==> src/rtl/ssm_ctrl_pkg.sv <==
// Shared control package for the full-SSM datapath.
// State encoding, tiling defaults and width helpers.
package ssm_ctrl_pkg;

  localparam int unsigned DEF_H_TOTAL = 24;
  localparam int unsigned DEF_P_TOTAL = 64;
  localparam int unsigned DEF_N_TOTAL = 128;
  localparam int unsigned DEF_H_TILE  = 1;
  localparam int unsigned DEF_P_TILE  = 1;
  localparam int unsigned DEF_N_TILE  = 128;
  localparam int unsigned DEF_M_LAT   = 6;
  localparam int unsigned DEF_RD_LAT  = 1;

  typedef enum logic [2:0] {
    ST_FLUSH,
    ST_IDLE,
    ST_ISSUE,
    ST_DRAIN,
    ST_DONE
  } seq_state_e;

  function automatic int unsigned cw(
    input int unsigned v
  );
    return (v <= 1) ? 1 : $clog2(v);
  endfunction

  function automatic int unsigned head_tiles(
    input int unsigned h,
    input int unsigned ht
  );
    return h / ht;
  endfunction

  function automatic int unsigned n_tiles(
    input int unsigned h,
    input int unsigned p,
    input int unsigned n,
    input int unsigned ht,
    input int unsigned pt,
    input int unsigned nt
  );
    return (h / ht) * (p / pt) * (n / nt);
  endfunction

endpackage

==> src/rtl/dah_tile_seq_tag_pipe.sv <==
// Valid+payload shift register with a mid and a tail tap.
// The mid payload is only carried as far as the mid tap.
module tag_pipe #(
  parameter int unsigned DEPTH = 7,
  parameter int unsigned TAP   = 1,
  parameter int unsigned MW    = 1,
  parameter int unsigned TW    = 1
) (
  input  logic          clk,
  input  logic          rstn,
  input  logic          v_i,
  input  logic [MW-1:0] m_i,
  input  logic [TW-1:0] t_i,
  output logic          mid_v_o,
  output logic [MW-1:0] mid_o,
  output logic          tail_v_o,
  output logic [TW-1:0] tail_o
);

  logic [DEPTH-1:0]         vld_q;
  logic [TAP-1:0][MW-1:0]   m_q;
  logic [DEPTH-1:0][TW-1:0] t_q;

  // shift valid and payloads one stage per cycle
  always_ff @(posedge clk) begin
    if (!rstn) begin
      vld_q <= '0;
      m_q   <= '0;
      t_q   <= '0;
    end else begin
      vld_q[0] <= v_i;
      m_q[0]   <= m_i;
      t_q[0]   <= t_i;
      for (int k = 1; k < DEPTH; k++) begin
        vld_q[k] <= vld_q[k-1];
        t_q[k]   <= t_q[k-1];
      end
      for (int k = 1; k < TAP; k++) begin
        m_q[k] <= m_q[k-1];
      end
    end
  end

  assign mid_v_o  = vld_q[TAP-1];
  assign mid_o    = m_q[TAP-1];
  assign tail_v_o = vld_q[DEPTH-1];
  assign tail_o   = t_q[DEPTH-1];

endmodule

==> src/rtl/dah_tile_seq.sv <==
// Tile sequencer for the dA*hprev multiplier array.
// Issues reads, aligns dA selection and write-back.
module dah_tile_seq
  import ssm_ctrl_pkg::*;
#(
  parameter int unsigned H_TOTAL = DEF_H_TOTAL,
  parameter int unsigned P_TOTAL = DEF_P_TOTAL,
  parameter int unsigned N_TOTAL = DEF_N_TOTAL,
  parameter int unsigned H_TILE  = DEF_H_TILE,
  parameter int unsigned P_TILE  = DEF_P_TILE,
  parameter int unsigned N_TILE  = DEF_N_TILE,
  parameter int unsigned M_LAT   = DEF_M_LAT,
  parameter int unsigned RD_LAT  = DEF_RD_LAT,
  localparam int unsigned HT =
    head_tiles(H_TOTAL, H_TILE),
  localparam int unsigned T =
    n_tiles(H_TOTAL, P_TOTAL, N_TOTAL,
            H_TILE, P_TILE, N_TILE),
  localparam int unsigned AW = cw(T),
  localparam int unsigned HW = cw(HT)
) (
  input  logic          clk,
  input  logic          rstn,
  input  logic          start_i,
  input  logic          hold_i,
  output logic          busy_o,
  output logic          done_o,
  output logic          rd_en_o,
  output logic [AW-1:0] rd_addr_o,
  output logic          mul_valid_o,
  output logic [HW-1:0] h_idx_o,
  input  logic          mul_valid_i,
  output logic          wr_en_o,
  output logic [AW-1:0] wr_addr_o,
  output logic          err_o
);

  localparam int unsigned PT = P_TOTAL / P_TILE;
  localparam int unsigned NT = N_TOTAL / N_TILE;
  localparam int unsigned PN = PT * NT;
  localparam int unsigned D  = RD_LAT + M_LAT;
  localparam int unsigned FW = cw(D);
  localparam int unsigned IW = cw(D + 1) + 1;

  seq_state_e    state_q;
  logic [AW-1:0] cnt_q;
  logic [FW-1:0] flush_q;
  logic [IW-1:0] inf_q;
  logic [IW-1:0] inf_d;
  logic          busy_q;
  logic          done_q;
  logic          err_q;

  logic          rd_en;
  logic          wr_en;
  logic          err_now;
  logic [HW-1:0] hidx;
  logic          tail_v;
  logic [AW-1:0] tail_a;

  assign rd_en = (state_q == ST_ISSUE) && !hold_i;
  assign hidx  = HW'(32'(cnt_q) / PN);

  tag_pipe #(
    .DEPTH (D),
    .TAP   (RD_LAT),
    .MW    (HW),
    .TW    (AW)
  ) u_pipe (
    .clk      (clk),
    .rstn     (rstn),
    .v_i      (rd_en),
    .m_i      (hidx),
    .t_i      (cnt_q),
    .mid_v_o  (mul_valid_o),
    .mid_o    (h_idx_o),
    .tail_v_o (tail_v),
    .tail_o   (tail_a)
  );

  assign wr_en = (state_q != ST_FLUSH)
               && mul_valid_i && tail_v;

  // in-flight count: reads add, write-backs retire
  always_comb begin
    inf_d = inf_q;
    unique case (1'b1)
      (rd_en && !wr_en): inf_d = inf_q + 1'b1;
      (wr_en && !rd_en): inf_d = inf_q - 1'b1;
      default: ;
    endcase
  end

  // misaligned multiplier valid or start with work in flight
  always_comb begin
    err_now = 1'b0;
    if (state_q != ST_FLUSH) begin
      if (mul_valid_i != tail_v)
        err_now = 1'b1;
      if (state_q == ST_IDLE && start_i
          && inf_q != '0)
        err_now = 1'b1;
    end
  end

  // sequencer state, counters and registered flags
  always_ff @(posedge clk) begin
    if (!rstn) begin
      state_q <= ST_FLUSH;
      cnt_q   <= '0;
      flush_q <= '0;
      inf_q   <= '0;
      busy_q  <= 1'b0;
      done_q  <= 1'b0;
      err_q   <= 1'b0;
    end else begin
      inf_q <= inf_d;
      err_q <= err_q | err_now;
      unique case (state_q)
        ST_FLUSH: begin
          if (flush_q == FW'(D - 1))
            state_q <= ST_IDLE;
          else
            flush_q <= flush_q + 1'b1;
        end
        ST_IDLE: begin
          if (start_i) begin
            state_q <= ST_ISSUE;
            cnt_q   <= '0;
            busy_q  <= 1'b1;
          end
        end
        ST_ISSUE: begin
          if (rd_en) begin
            if (cnt_q == AW'(T - 1)) begin
              state_q <= ST_DRAIN;
              cnt_q   <= '0;
            end else begin
              cnt_q <= cnt_q + 1'b1;
            end
          end
        end
        ST_DRAIN: begin
          if (inf_d == '0) begin
            state_q <= ST_DONE;
            done_q  <= 1'b1;
          end
        end
        ST_DONE: begin
          state_q <= ST_IDLE;
          done_q  <= 1'b0;
          busy_q  <= 1'b0;
        end
        default: state_q <= ST_FLUSH;
      endcase
    end
  end

  assign busy_o    = busy_q;
  assign done_o    = done_q;
  assign rd_en_o   = rd_en;
  assign rd_addr_o = cnt_q;
  assign wr_en_o   = wr_en;
  assign wr_addr_o = tail_a;
  assign err_o     = err_q | err_now;

endmodule

==> config.mk <==
export PLATFORM = asap7
export DESIGN_NAME = dah_tile_seq
export DESIGN_NICKNAME = d
export VERILOG_FILES = /design/src/rtl/ssm_ctrl_pkg.sv /design/src/rtl/dah_tile_seq_tag_pipe.sv /design/src/rtl/dah_tile_seq.sv
export SDC_FILE = /design/constraint.sdc
export NUM_CORES = 1
export LEC_CHECK = 0
export ABC_AREA = 0
export ABC_CLOCK_PERIOD_IN_PS = 710
export BUFFER_PORTS_ARGS = -buffer_cell BUFx2_ASAP7_75t_R
export CAP_MARGIN = 30
export CORE_ASPECT_RATIO = 0.8
export CORE_MARGIN = 2
export CORE_UTILIZATION = 59
export CORNER = WC
export DETAILED_ROUTE_END_ITERATION = 16
export GPL_TIMING_DRIVEN = 0
export PLACE_DENSITY_LB_ADDON = 0.3
export SLEW_MARGIN = 20
export SYNTH_ARGS = -nofsm -noshare
export SYNTH_HDL_FRONTEND = slang
export SYNTH_HIERARCHICAL = 1
export SYNTH_MINIMUM_KEEP_SIZE = 0
export SYNTH_SLANG_ARGS = --single-unit
==> constraint.sdc <==
# times in ps, capacitances in fF
create_clock -name clk -period 710 [get_ports clk]
set_input_delay 0 -clock clk [delete_from_list [all_inputs] [get_ports clk]]
set_output_delay 0 -clock clk [all_outputs]
set_load 2 [all_outputs]
* Yosys cells after proc, flatten, opt, wreduce, memory -nomap -nowiden *
Cells that the tools add are included.

word-level totals
  bits in registers = 113
  output and inout bits = 33
  input bits = 5

cells by class
  equal/unequal tests = 12
  add/subtract/negate cells = 4
  multiplexer cells = 18
  reductions and logical operators = 22
  bitwise gates (word level) = 2

operators by type and width
  cell                                                                   number
  11-bit 2-to-1 mux                                                      3
  11-bit case mux with 2 select lines                                    1
  3-bit 2-to-1 mux                                                       5
  3-bit case mux with 5 select lines                                     1
  11-bit by 1-bit adder with 11-bit output, second input constant        1
  11-bit equality test, second input constant                            1
  2-bit inequality test, second input constant                           4
  4-bit case mux with 2 select lines                                     1
  1-bit logical AND                                                      7
  3-bit by 2-bit equality test with 1-bit output, second input constant  2
  3-bit equality test, second input constant                             2
  2-bit AND reduction                                                    3
  2-bit nonzero test                                                     3
  1-bit 2-to-1 mux                                                       5
  5-bit AND reduction                                                    1
  4-bit by 1-bit adder with 4-bit output, second input constant          1
  4-bit zero test                                                        1
  1-bit case mux with 2 select lines                                     2
  4-bit nonzero test                                                     1
  4-bit by 1-bit subtractor with 4-bit output, second input constant     1
  3-bit by 1-bit adder with 3-bit output, second input constant          1
  3-bit by 1-bit equality test with 1-bit output, second input constant  1
  1-bit zero test                                                        3
  3-bit zero test                                                        1
  6 further kinds                                                        6

* Longest topological paths before layout *
Gate-level depths: netlist of run 1.

  word-level depth = 9
  gate-level depth with buffers = 12
  depth with buffers taken out = 10

* Hierarchy *
Netlist of run 1, hierarchy kept.

modules (own cells, without submodules)
  module        times used  sequential area each (sq um)  cells each  area each (sq um)
  tag_pipe      1           25.952                        287         40.197
  dah_tile_seq  1           6.998                         188         22.293

* Worst setup path before layout of run 1 *
Ideal clock, no wire load.

  path kind = reg-to-reg
  start = register state_q[1]
  end = register state_q[0]
  path slack = 129.1 ps
  data required time = 683.2 ps
  clock period less this slack = 580.9 ps
  stages on the path, launching flop included = 12
  buffers on the path = 2
  arrival time = 554.1 ps
  cells stage by stage = DFFHQNx1 BUFx2 INVx2 AOI21x1 NOR2x1 FAx1 AND2x2 OA31x2 OA211x2 AOI21x1 OA211x2 BUFx6f

between the ends
  word-level cells in the longest chain between the ends = 9
  elaborated cells between the ends (all ways) = 22

ends and longest elaborated chain
  what                                    line                 source
  start: declaration                      dah_tile_seq.sv:45   seq_state_e state_q;
  start signal: assignment                dah_tile_seq.sv:109  state_q <= ST_FLUSH;
  start signal: assignment                dah_tile_seq.sv:122  state_q <= ST_IDLE;
  start signal: assignment                dah_tile_seq.sv:128  state_q <= ST_ISSUE;
  3-bit nonzero test                      dah_tile_seq.sv:81   assign wr_en = (state_q != ST_FLUSH)
  1-bit logical AND (2 in series)         dah_tile_seq.sv:82   && mul_valid_i && tail_v;
  1-bit zero test                         dah_tile_seq.sv:88   (rd_en && !wr_en): inf_d = inf_q + 1'b1;
  1-bit logical AND                       dah_tile_seq.sv:88
  4-bit case mux with 2 select lines      dah_tile_seq.sv:87   unique case (1'b1)
  4-bit zero test                         dah_tile_seq.sv:144  if (inf_d == '0) begin
  2-bit inequality test (no source line)  n/a
  5-bit AND reduction (no source line)    n/a

Parallel ways exist; a longest one is shown, timed or not.
A chain may end at the register's enable or synchronous reset.

* Final worst setup path of run 1 *
Ends and elaborated chain as after synthesis.

==> results.json, run 1 <==
{
  "cts_made_buffers": 17,
  "max_slew_margin": 0.661,
  "setup_tns_ps": 0,
  "crit_type": "reg2reg",
  "cts.sinks": 113,
  "finalSetupViolCount": 0,
  "port_buffers": 37,
  "total_power_uw": 385,
  "die_height_um": 13.2,
  "initial_utilization": 0.613,
  "cts_tree": "built",
  "io_pins": 38,
  "n_antenna_cell": 0,
  "slew_violations": 0,
  "endpoint_kind": "flip-flop",
  "max_freq_ghz": 1.56,
  "ys_types": 35,
  "synth-seq-area-share": 0.527,
  "grt_pass1_wl_mm": 1.50,
  "synth_area_leaders": "DFFHQNx1 (53%), AND2x2 (13%), INVx1 (8.0%)",
  "syn_area_per_cell_um2": 0.132,
  "worstSkewPairLatency_ps": 121,
  "dp_hpwl_um": 656,
  "peakVddDrop_mv": 2.27,
  "drive_above_1_share": 0.467,
  "period_share": 0.902,
  "vias": 3581,
  "worstPathMaxFanout": 10,
  "cts-htree-levels": 4,
  "hold_violations": 0,
  "grt_start_max_net_pins": 17,
  "first_pass_iters": 3,
  "netlist_instances": 475,
  "hold_class": "in2reg",
  "antenna_left": 0,
  "outcome": "complete, no violations",
  "drcViolationCount": 0,
  "synth_top_area_cell": "DFFHQNx1",
  "coreArea_um2": 102,
  "die-area_um2": 205,
  "first_global_vias": 3458,
  "worstMarginPinSlew_ps": 108,
  "cp.arrival_ps": 746,
  "power_density_nw_per_um2": 5240,
  "fin_crit_ps": 640,
  "leakage_nw": 1110,
  "synth_seq_cells": 113,
  "drt_iter0_drc": 73,
  "finalWeightedCongestion": 0.545,
  "die_x_um": 15.5,
  "nets": 546,
  "syn-num-nets": 481,
  "maxCapViolations": 0,
  "synthesis.area_um2": 62.5,
  "required_ps": 816,
  "wirelength_um": 892,
  "num_rows": 33,
  "cts-root-buf": "BUFx4",
  "yosys_warnings": 33,
  "clkTransAtPathRegs_ps": 21,
  "vias_per_cell": 5.79,
  "grt_overflow": 0,
  "area_delta_synth_final_pct": 17.7,
  "cts_max_path_buffers": 2,
  "rsz0062_at_grt": "no",
  "postCtsSetupBuffers": 0,
  "synth_top_area_share": 0.527,
  "grt.total_usage": 0.0569,
  "cp-start-kind": "flip-flop",
  "skew_ps": 7.46,
  "wl_per_cell_um": 1.44
}
## layout by cell type, fill, tap and decap left out, types with 3 or more instances in the layout
cell / count
INVx1: 114
DFFHQNx1: 113
AND2x2: 93
BUFx2: 68
OA21x2: 21
BUFx10: 19
AND3x1: 16
AND2x4: 11
OR3x1: 10
OA211x2: 8
AO21x1: 7
NOR2x1: 6
AOI21x1: 6
OR2x2: 6
BUFx5: 6
NAND2x1: 5
BUFx4f: 5
XNOR2x2: 3
AOI211x1: 3
AND4x1: 3
INVx3: 3
## per-stage QoR
| step | instances | area, um2 | hold slack (ps) | util | setup WS [ps] |
|---|---|---|---|---|---|
| after floorplan | 475 | 62.5 | 21.8 | - | 129 |
| after global placement | 578 | 67.1 | 88.5 | 0.658 | 83.9 |
| after detailed placement | 578 | 67.1 | 90.1 | 0.658 | 77.0 |
| after CTS | 616 | 73.4 | 0.176 | 0.719 | 80.0 |
| after global routing | 618 | 73.5 | 4.18 | 0.721 | 53.1 |
| final | 618 | 73.5 | 12.2 | 0.721 | 69.7 |
## synth_stat cells, drive strengths merged
cell type	number
DFFHQN	113
XNOR2	3
OA31	1
OR5	1
OR4	2
AO221	2
AND4	3
AOI211	3
OAI22	1
XOR2	1
NAND3	2
AND2	104
FA	1
OA33	1
NAND2	6
AND5	1
AO32	1
AO21	7
INV	116
OR3	11
OA211	8
AND3	16
OR2	6
OA21	21
NOR2	6
BUF	32
AOI21	6
## where the power goes
part / internal [mW] / switching [mW] / leakage, nW / total (mW)
logic: 0.0200 / 0.0225 / 705 / 0.0432
registers: 0.155 / 0.00173 / 284 / 0.157
clock network: 0.125 / 0.0598 / 116 / 0.185
## critical path, stage by stage, from the launching register on
cell and delay (ps):
DFFHQNx1 98, BUFx2 65, INVx2 44, AOI21x1 36
NOR2x1 30, FAx1 112, AND2x2 49, OA31x2 41
OA211x2 54, AOI21x1 24, OA211x2 45, BUFx6f 24
## final cells by class
type	count	area, um2
sequential	113	33.0
fill	449	28.5
multi-input combinational	214	21.5
clock buffer	27	5.44
inverter	116	5.10
timing repair buffer	46	3.35
buffer	32	2.95
tap	66	1.92
clock inverter	4	0.321
## sequential cells by signal, summed over array words and instances, names as in the netlist
signal and cells:
flush_q 3, u_pipe/tail_o 11, u_pipe/mid_o 5, u_pipe/t_q 66, u_pipe/vld_q 7, busy_o 1, rd_addr_o 11, inf_q 4
err_q 1, done_o 1, state_q 3
## routing by layer
| layer | global-route usage | up-vias | routed length [um] |
|---|---|---|---|
| M1 | - | 1533 | - |
| M2 | 0.110 | 1831 | 338 |
| M3 | 0.111 | 196 | 426 |
| M4 | 0.0417 | 21 | 112 |
| M5 | 0.0164 | 0 | 16 |
| M6 | 0 | 0 | 0 |
| M7 | 0 | - | 0 |
## final timing paths
path	startpoint	to	slack [ps]	cells past startpoint
max	state_q[1]	state_q[0]	70	11
min	start_i	busy_o	12	5
max reg2reg	state_q[1]	state_q[0]	70	11
min reg2reg	u_pipe/t_q[29]	u_pipe/t_q[40]	84	2
## what timing repair did
item | in CTS | in global routing
hold buffers | 7 | 2
resized for setup | 0 | 0
endpoints found under the setup margin | 0 | 0
hold endpoints to repair | 100 | 2
## logic make-up after synthesis
logic type / share of synthesized area
AND/OR/NAND/NOR: 0.237
adder cells (fa/ha/maj): 0.00327
XOR/XNOR: 0.0103
buffers and inverters: 0.129
flip-flops: 0.527
AO/OA/AOI/OAI: 0.0933
No activity file was read; power rests on OpenSTA's default activity.
==> run 2: changes to the inputs <==
--- a/config.mk
+++ b/config.mk
@@ -10,12 +10,13 @@
 export BUFFER_PORTS_ARGS = -buffer_cell BUFx2_ASAP7_75t_R
 export CAP_MARGIN = 30
 export CORE_ASPECT_RATIO = 0.8
-export CORE_MARGIN = 2
+export CORE_MARGIN = 1
 export CORE_UTILIZATION = 59
 export CORNER = WC
 export DETAILED_ROUTE_END_ITERATION = 16
 export GPL_TIMING_DRIVEN = 0
 export PLACE_DENSITY_LB_ADDON = 0.3
+export REMOVE_ABC_BUFFERS = 1
 export SLEW_MARGIN = 20
 export SYNTH_ARGS = -nofsm -noshare
 export SYNTH_HDL_FRONTEND = slang
==> run 2 against run 1 <==
  * Cell area down 3.7%
  * Critical path depth down 2
  * Flip-flop and latch count unchanged
  * Sequential power about the same
  * Global-route usage grew 1.4 points
  * Maximum frequency is 2.4% higher
  * Clock power is 5% lower
  * Clock skew is 0.45 ps higher
  * Register-to-register slack improved by 15 ps
  * Critical path type unchanged
  * Critical endpoint unchanged
==> results.json, run 2 (synthesis results as in run 1) <==
{
  "outcome": "complete, no violations",
  "fin_crit_ps": 626,
  "dp_hpwl_um": 518,
  "drive_above_1_share": 0.435,
  "rsz0062_at_grt": "no",
  "worstMarginPinSlew_ps": 173,
  "m3_usage": 0.139,
  "io_pins": 38,
  "antenna_left": 0,
  "hold_violations": 0,
  "num_rows": 33,
  "final_common_cell": "INVx1",
  "use_m4": 0.0399,
  "cts_tree": "built",
  "power_density_nw_per_um2": 5230,
  "first_pass_iters": 3,
  "wirelength_um": 769,
  "clkTransAtPathRegs_ps": 20,
  "finalWeightedCongestion": 0.503,
  "leakage_nw": 1040,
  "use_m2": 0.138,
  "first_global_vias": 3196,
  "final_cell_area_um2": 70.8,
  "cts.sinks": 113,
  "max_freq_ghz": 1.60,
  "crit_type": "reg2reg",
  "globalRoute.busiestLayer": "M3",
  "required_ps": 806,
  "die-area_um2": 151,
  "layout_common_cells": "INVx1 (114), DFFHQNx1 (113), AND2x2 (93), BUFx2 (45), OA21x2 (21)",
  "vias_per_cell": 5.65,
  "drt_iter0_drc": 82,
  "cp-start-kind": "flip-flop",
  "worstSkewPairLatency_ps": 120,
  "cts_max_path_buffers": 2,
  "cts_resized": 0,
  "die_x_um": 13.5,
  "setup_tns_ps": 0,
  "grt.total_usage": 0.0706,
  "placed_cell_area_um2": 64.9,
  "port_buffers": 37,
  "endpoint_kind": "flip-flop",
  "peakVddDrop_mv": 1.91,
  "die_height_um": 11.2,
  "area_delta_synth_final_pct": 13.3,
  "largest_reg_flops": 66,
  "cts_made_buffers": 17,
  "drcViolationCount": 0,
  "grt_overflow": 0,
  "cp.arrival_ps": 721,
  "vias": 3308,
  "initial_utilization": 0.613,
  "nets": 514,
  "maxCapViolations": 0,
  "coreArea_um2": 102,
  "grt_pass1_wl_mm": 1.35,
  "slew_violations": 0,
  "period_share": 0.881,
  "max_slew_margin": 0.460,
  "grt_start_max_net_pins": 43,
  "cts-htree-levels": 4,
  "cts-root-buf": "BUFx4",
  "fillers": 501,
  "regMostFlops": "u_pipe/t_q",
  "hold_class": "in2reg",
  "finalSetupViolCount": 0,
  "n_antenna_cell": 0,
  "skew_ps": 7.90,
  "wl_per_cell_um": 1.31,
  "worstPathMaxFanout": 13
}
[run 2: path summary, 6_finish.rpt]
check | start | end | slack, ps | cells past startpoint
worst min-delay path | start_i | busy_o | 9 | 5
worst min register to register | u_pipe/t_q[35] | u_pipe/t_q[46] | 83 | 2
worst max register to register | state_q[1] | state_q[0] | 84 | 9
worst max-delay path | state_q[1] | state_q[0] | 84 | 9
[run 2: per-layer routing]
metal | vias to the layer above | wire [um]
M4 | 39 | 67
M7 | - | 0
M5 | 0 | 29
M2 | 1661 | 300
M1 | 1469 | -
M6 | 0 | 0
M3 | 139 | 371
[run 2: final cells by class]
cell class / count / area [um2] / share of cell area
Tap cell: 66 / 1.92 / 0.0272
Clock buffer: 26 / 5.00 / 0.0706
Inverter: 116 / 5.10 / 0.0721
Clock inverter: 5 / 0.423 / 0.00597
Multi-Input combinational cell: 214 / 21.5 / 0.304
Timing Repair Buffer: 46 / 3.89 / 0.0550
Sequential cell: 113 / 33.0 / 0.465
[run 2: what timing repair did]
item | in CTS | in global routing
setup buffers | 0 | 0
hold buffers | 7 | 0
hold endpoints to repair | 68 | 0
[run 2: worst max-delay path, stage by stage, from the launching register on]
cell	delay (ps)
DFFHQNx1	148
INVx2	65
AOI21x1	41
NOR2x1	30
FAx1	105
AND2x2	48
OA31x2	41
OA211x2	53
AOI21x1	25
OA211x2	43
[run 2: metrics by stage]
step            util  hold WS (ps)  instances  setup WS, ps  power (mW)
3_3_place_gp   0.629          88.3        546          96.2       0.197
2_1_floorplan      -          2.86        443           146       0.191
6_report       0.694          9.25        586          84.4       0.370
5_1_grt        0.694          4.07        586          62.1       0.380
3_5_place_dp   0.636          65.5        548          92.9       0.199
4_1_cts        0.694          7.91        586          87.8       0.372
[run 2: power breakdown]
group / switching, mW / internal, mW
clock network: 0.0593 / 0.116
logic: 0.0191 / 0.0164
registers: 0.00400 / 0.155
total: 0.0824 / 0.287
==> run 3: changes to the inputs <==
==> constraint.sdc (replaced) <==
# times in ps, capacitances in fF
create_clock -name clk -period 710 [get_ports clk]
set_input_delay 106.5 -clock clk [delete_from_list [all_inputs] [get_ports clk]]
set_output_delay 106.5 -clock clk [all_outputs]
set_load 2 [all_outputs]
==> run 3 against run 2 <==
  * Total power decreased by 0.19%
  * Final cell count shrank 1.2%
  * Routed wire length down 1.3%
  * Count of clock-buffer cells in the layout is the same
  * Register-to-register slack better by 3 ps
  * Die area did not move
  * Sequential share of layout area increased by 0.34 points
  * Clock skew is 0.23 ps higher
  * Critical path depth stayed put
  * Cell area is 0.72% lower
==> results.json, run 3 (synthesis results as in run 1) <==
{
  "grt_overflow": 0,
  "cts_hold_buf": 0,
  "first_pass_iters": 4,
  "path_delay_family": "compound AO/OA/AOI/OAI gates",
  "cp-start-kind": "flip-flop",
  "grt.total_usage": 0.0700,
  "maxCapViolations": 0,
  "die-area_um2": 151,
  "grt_start_max_net_pins": 43,
  "wl_m3_um": 367,
  "cp.depth": 9,
  "dp_hpwl_um": 518,
  "crit_type": "reg2reg",
  "coreArea_um2": 102,
  "largest_reg_flops": 66,
  "vias": 3235,
  "wl_m4_um": 71,
  "grt_pass1_wl_mm": 1.33,
  "initial_utilization": 0.613,
  "leakage_nw": 1030,
  "register_area_um2": 33.0,
  "cp.arrival_ps": 718,
  "antenna_left": 0,
  "regMostFlops": "u_pipe/t_q",
  "hold_class": "in2reg",
  "cts-root-buf": "BUFx4",
  "slew_violations": 0,
  "power_density_nw_per_um2": 5260,
  "layout_common_cells": "INVx1 (114), DFFHQNx1 (113), AND2x2 (93), BUFx2 (38), OA21x2 (21)",
  "multi_input_area_um2": 21.5,
  "n_antenna_cell": 0,
  "cts-htree-levels": 4,
  "max_slew_margin": 0.465,
  "worstPathCellList": "INVx2 > AOI21x1 > NOR2x1 > FAx1 > AND2x2 > OA31x2 > OA211x2 > AOI21x1 > OA211x2",
  "outcome": "complete, no violations",
  "rsz0062_at_grt": "no",
  "cts_resized": 0,
  "max_freq_ghz": 1.61,
  "wirelength_um": 759,
  "fin_crit_ps": 622,
  "hold-path-cell-count": 2,
  "finalSetupViolCount": 0,
  "cts_made_buffers": 17,
  "hold_violations": 0,
  "wl_per_cell_um": 1.31,
  "slowest_stage": "DFFHQNx1",
  "holdWs_ps": 47.5,
  "fillers": 497,
  "cts_tree": "built",
  "first_global_vias": 3177,
  "wl_m2_um": 293,
  "period_share": 0.877,
  "nets": 507,
  "drive_above_1_share": 0.427,
  "cts.sinks": 113,
  "final_common_cell": "INVx1",
  "cpPeakStageDelay_ps": 148,
  "port_buffers": 37,
  "endpoint_kind": "flip-flop",
  "worstMarginPinSlew_ps": 171,
  "reg2regPathDepth": 9,
  "num_rows": 33,
  "io_pins": 38,
  "vias_per_cell": 5.59,
  "drcViolationCount": 0,
  "worstPathMaxFanout": 13,
  "peakVddDrop_mv": 1.91,
  "drt_iter0_drc": 70,
  "critPathBufInv": 1,
  "worstSkewPairLatency_ps": 120,
  "clkTransAtPathRegs_ps": 20,
  "die_x_um": 13.5,
  "finalWeightedCongestion": 0.503,
  "area_delta_synth_final_pct": 12.5,
  "cts_max_path_buffers": 2,
  "setup_tns_ps": 0,
  "postCtsSetupBuffers": 0,
  "die_height_um": 11.2,
  "required_ps": 806,
  "skew_ps": 8.13
}
==> run 3: cell type report <==
| type | count | area share |
|---|---|---|
| tap | 66 | 0.0274 |
| sequential | 113 | 0.469 |
| multi-input combinational | 214 | 0.306 |
| inverter | 116 | 0.0726 |
| timing repair buffer | 39 | 0.0481 |
| clock inverter | 5 | 0.00602 |
| clock buffer | 26 | 0.0712 |
==> run 3: power by group <==
part / internal, mW / leakage [nW] / switching [mW]
clock: 0.116 / 109 / 0.0593
sequential: 0.155 / 284 / 0.00395
combinational: 0.0161 / 639 / 0.0189
total: 0.286 / 1030 / 0.0821
==> run 3: worst paths after layout <==
path,startpoint,end,slack [ps]
hold / removal,rstn,flush_q[1],47
setup / recovery,state_q[1],state_q[0],88
hold reg to reg,u_pipe/t_q[35],u_pipe/t_q[46],83
setup reg to reg,state_q[1],state_q[0],88
==> run 3: routing by layer <==
| layer | vias to the layer above | GRT usage | share of wire |
|---|---|---|---|
| M7 | - | 0 | 0 |
| M6 | 0 | 0 | 0 |
| M5 | 0 | 0.0296 | 0.036 |
| M4 | 39 | 0.0399 | 0.094 |
| M3 | 136 | 0.139 | 0.48 |
| M2 | 1605 | 0.136 | 0.39 |
| M1 | 1455 | - | - |
==> run 3: worst reg2reg max path: cells and delay by family, from the launching register on <==
kind | cells | stage delay (ps)
compound gates | 5 | 203
buf+inv | 1 | 66
simple gates | 2 | 78
fa+ha+maj | 1 | 104
flops | 1 | 148
==> run 3: per-stage QoR <==
step / cell area (um2) / setup WS (ps) / std cells / util / total power [mW]
after floorplan: 59.5 / 146 / 443 / - / 0.191
after global placement: 64.2 / 89.0 / 546 / 0.629 / 0.197
after detailed placement: 64.9 / 92.9 / 548 / 0.636 / 0.199
after CTS: 70.3 / 88.4 / 579 / 0.689 / 0.372
after global routing: 70.3 / 62.7 / 579 / 0.689 / 0.379
final: 70.3 / 87.6 / 579 / 0.689 / 0.370
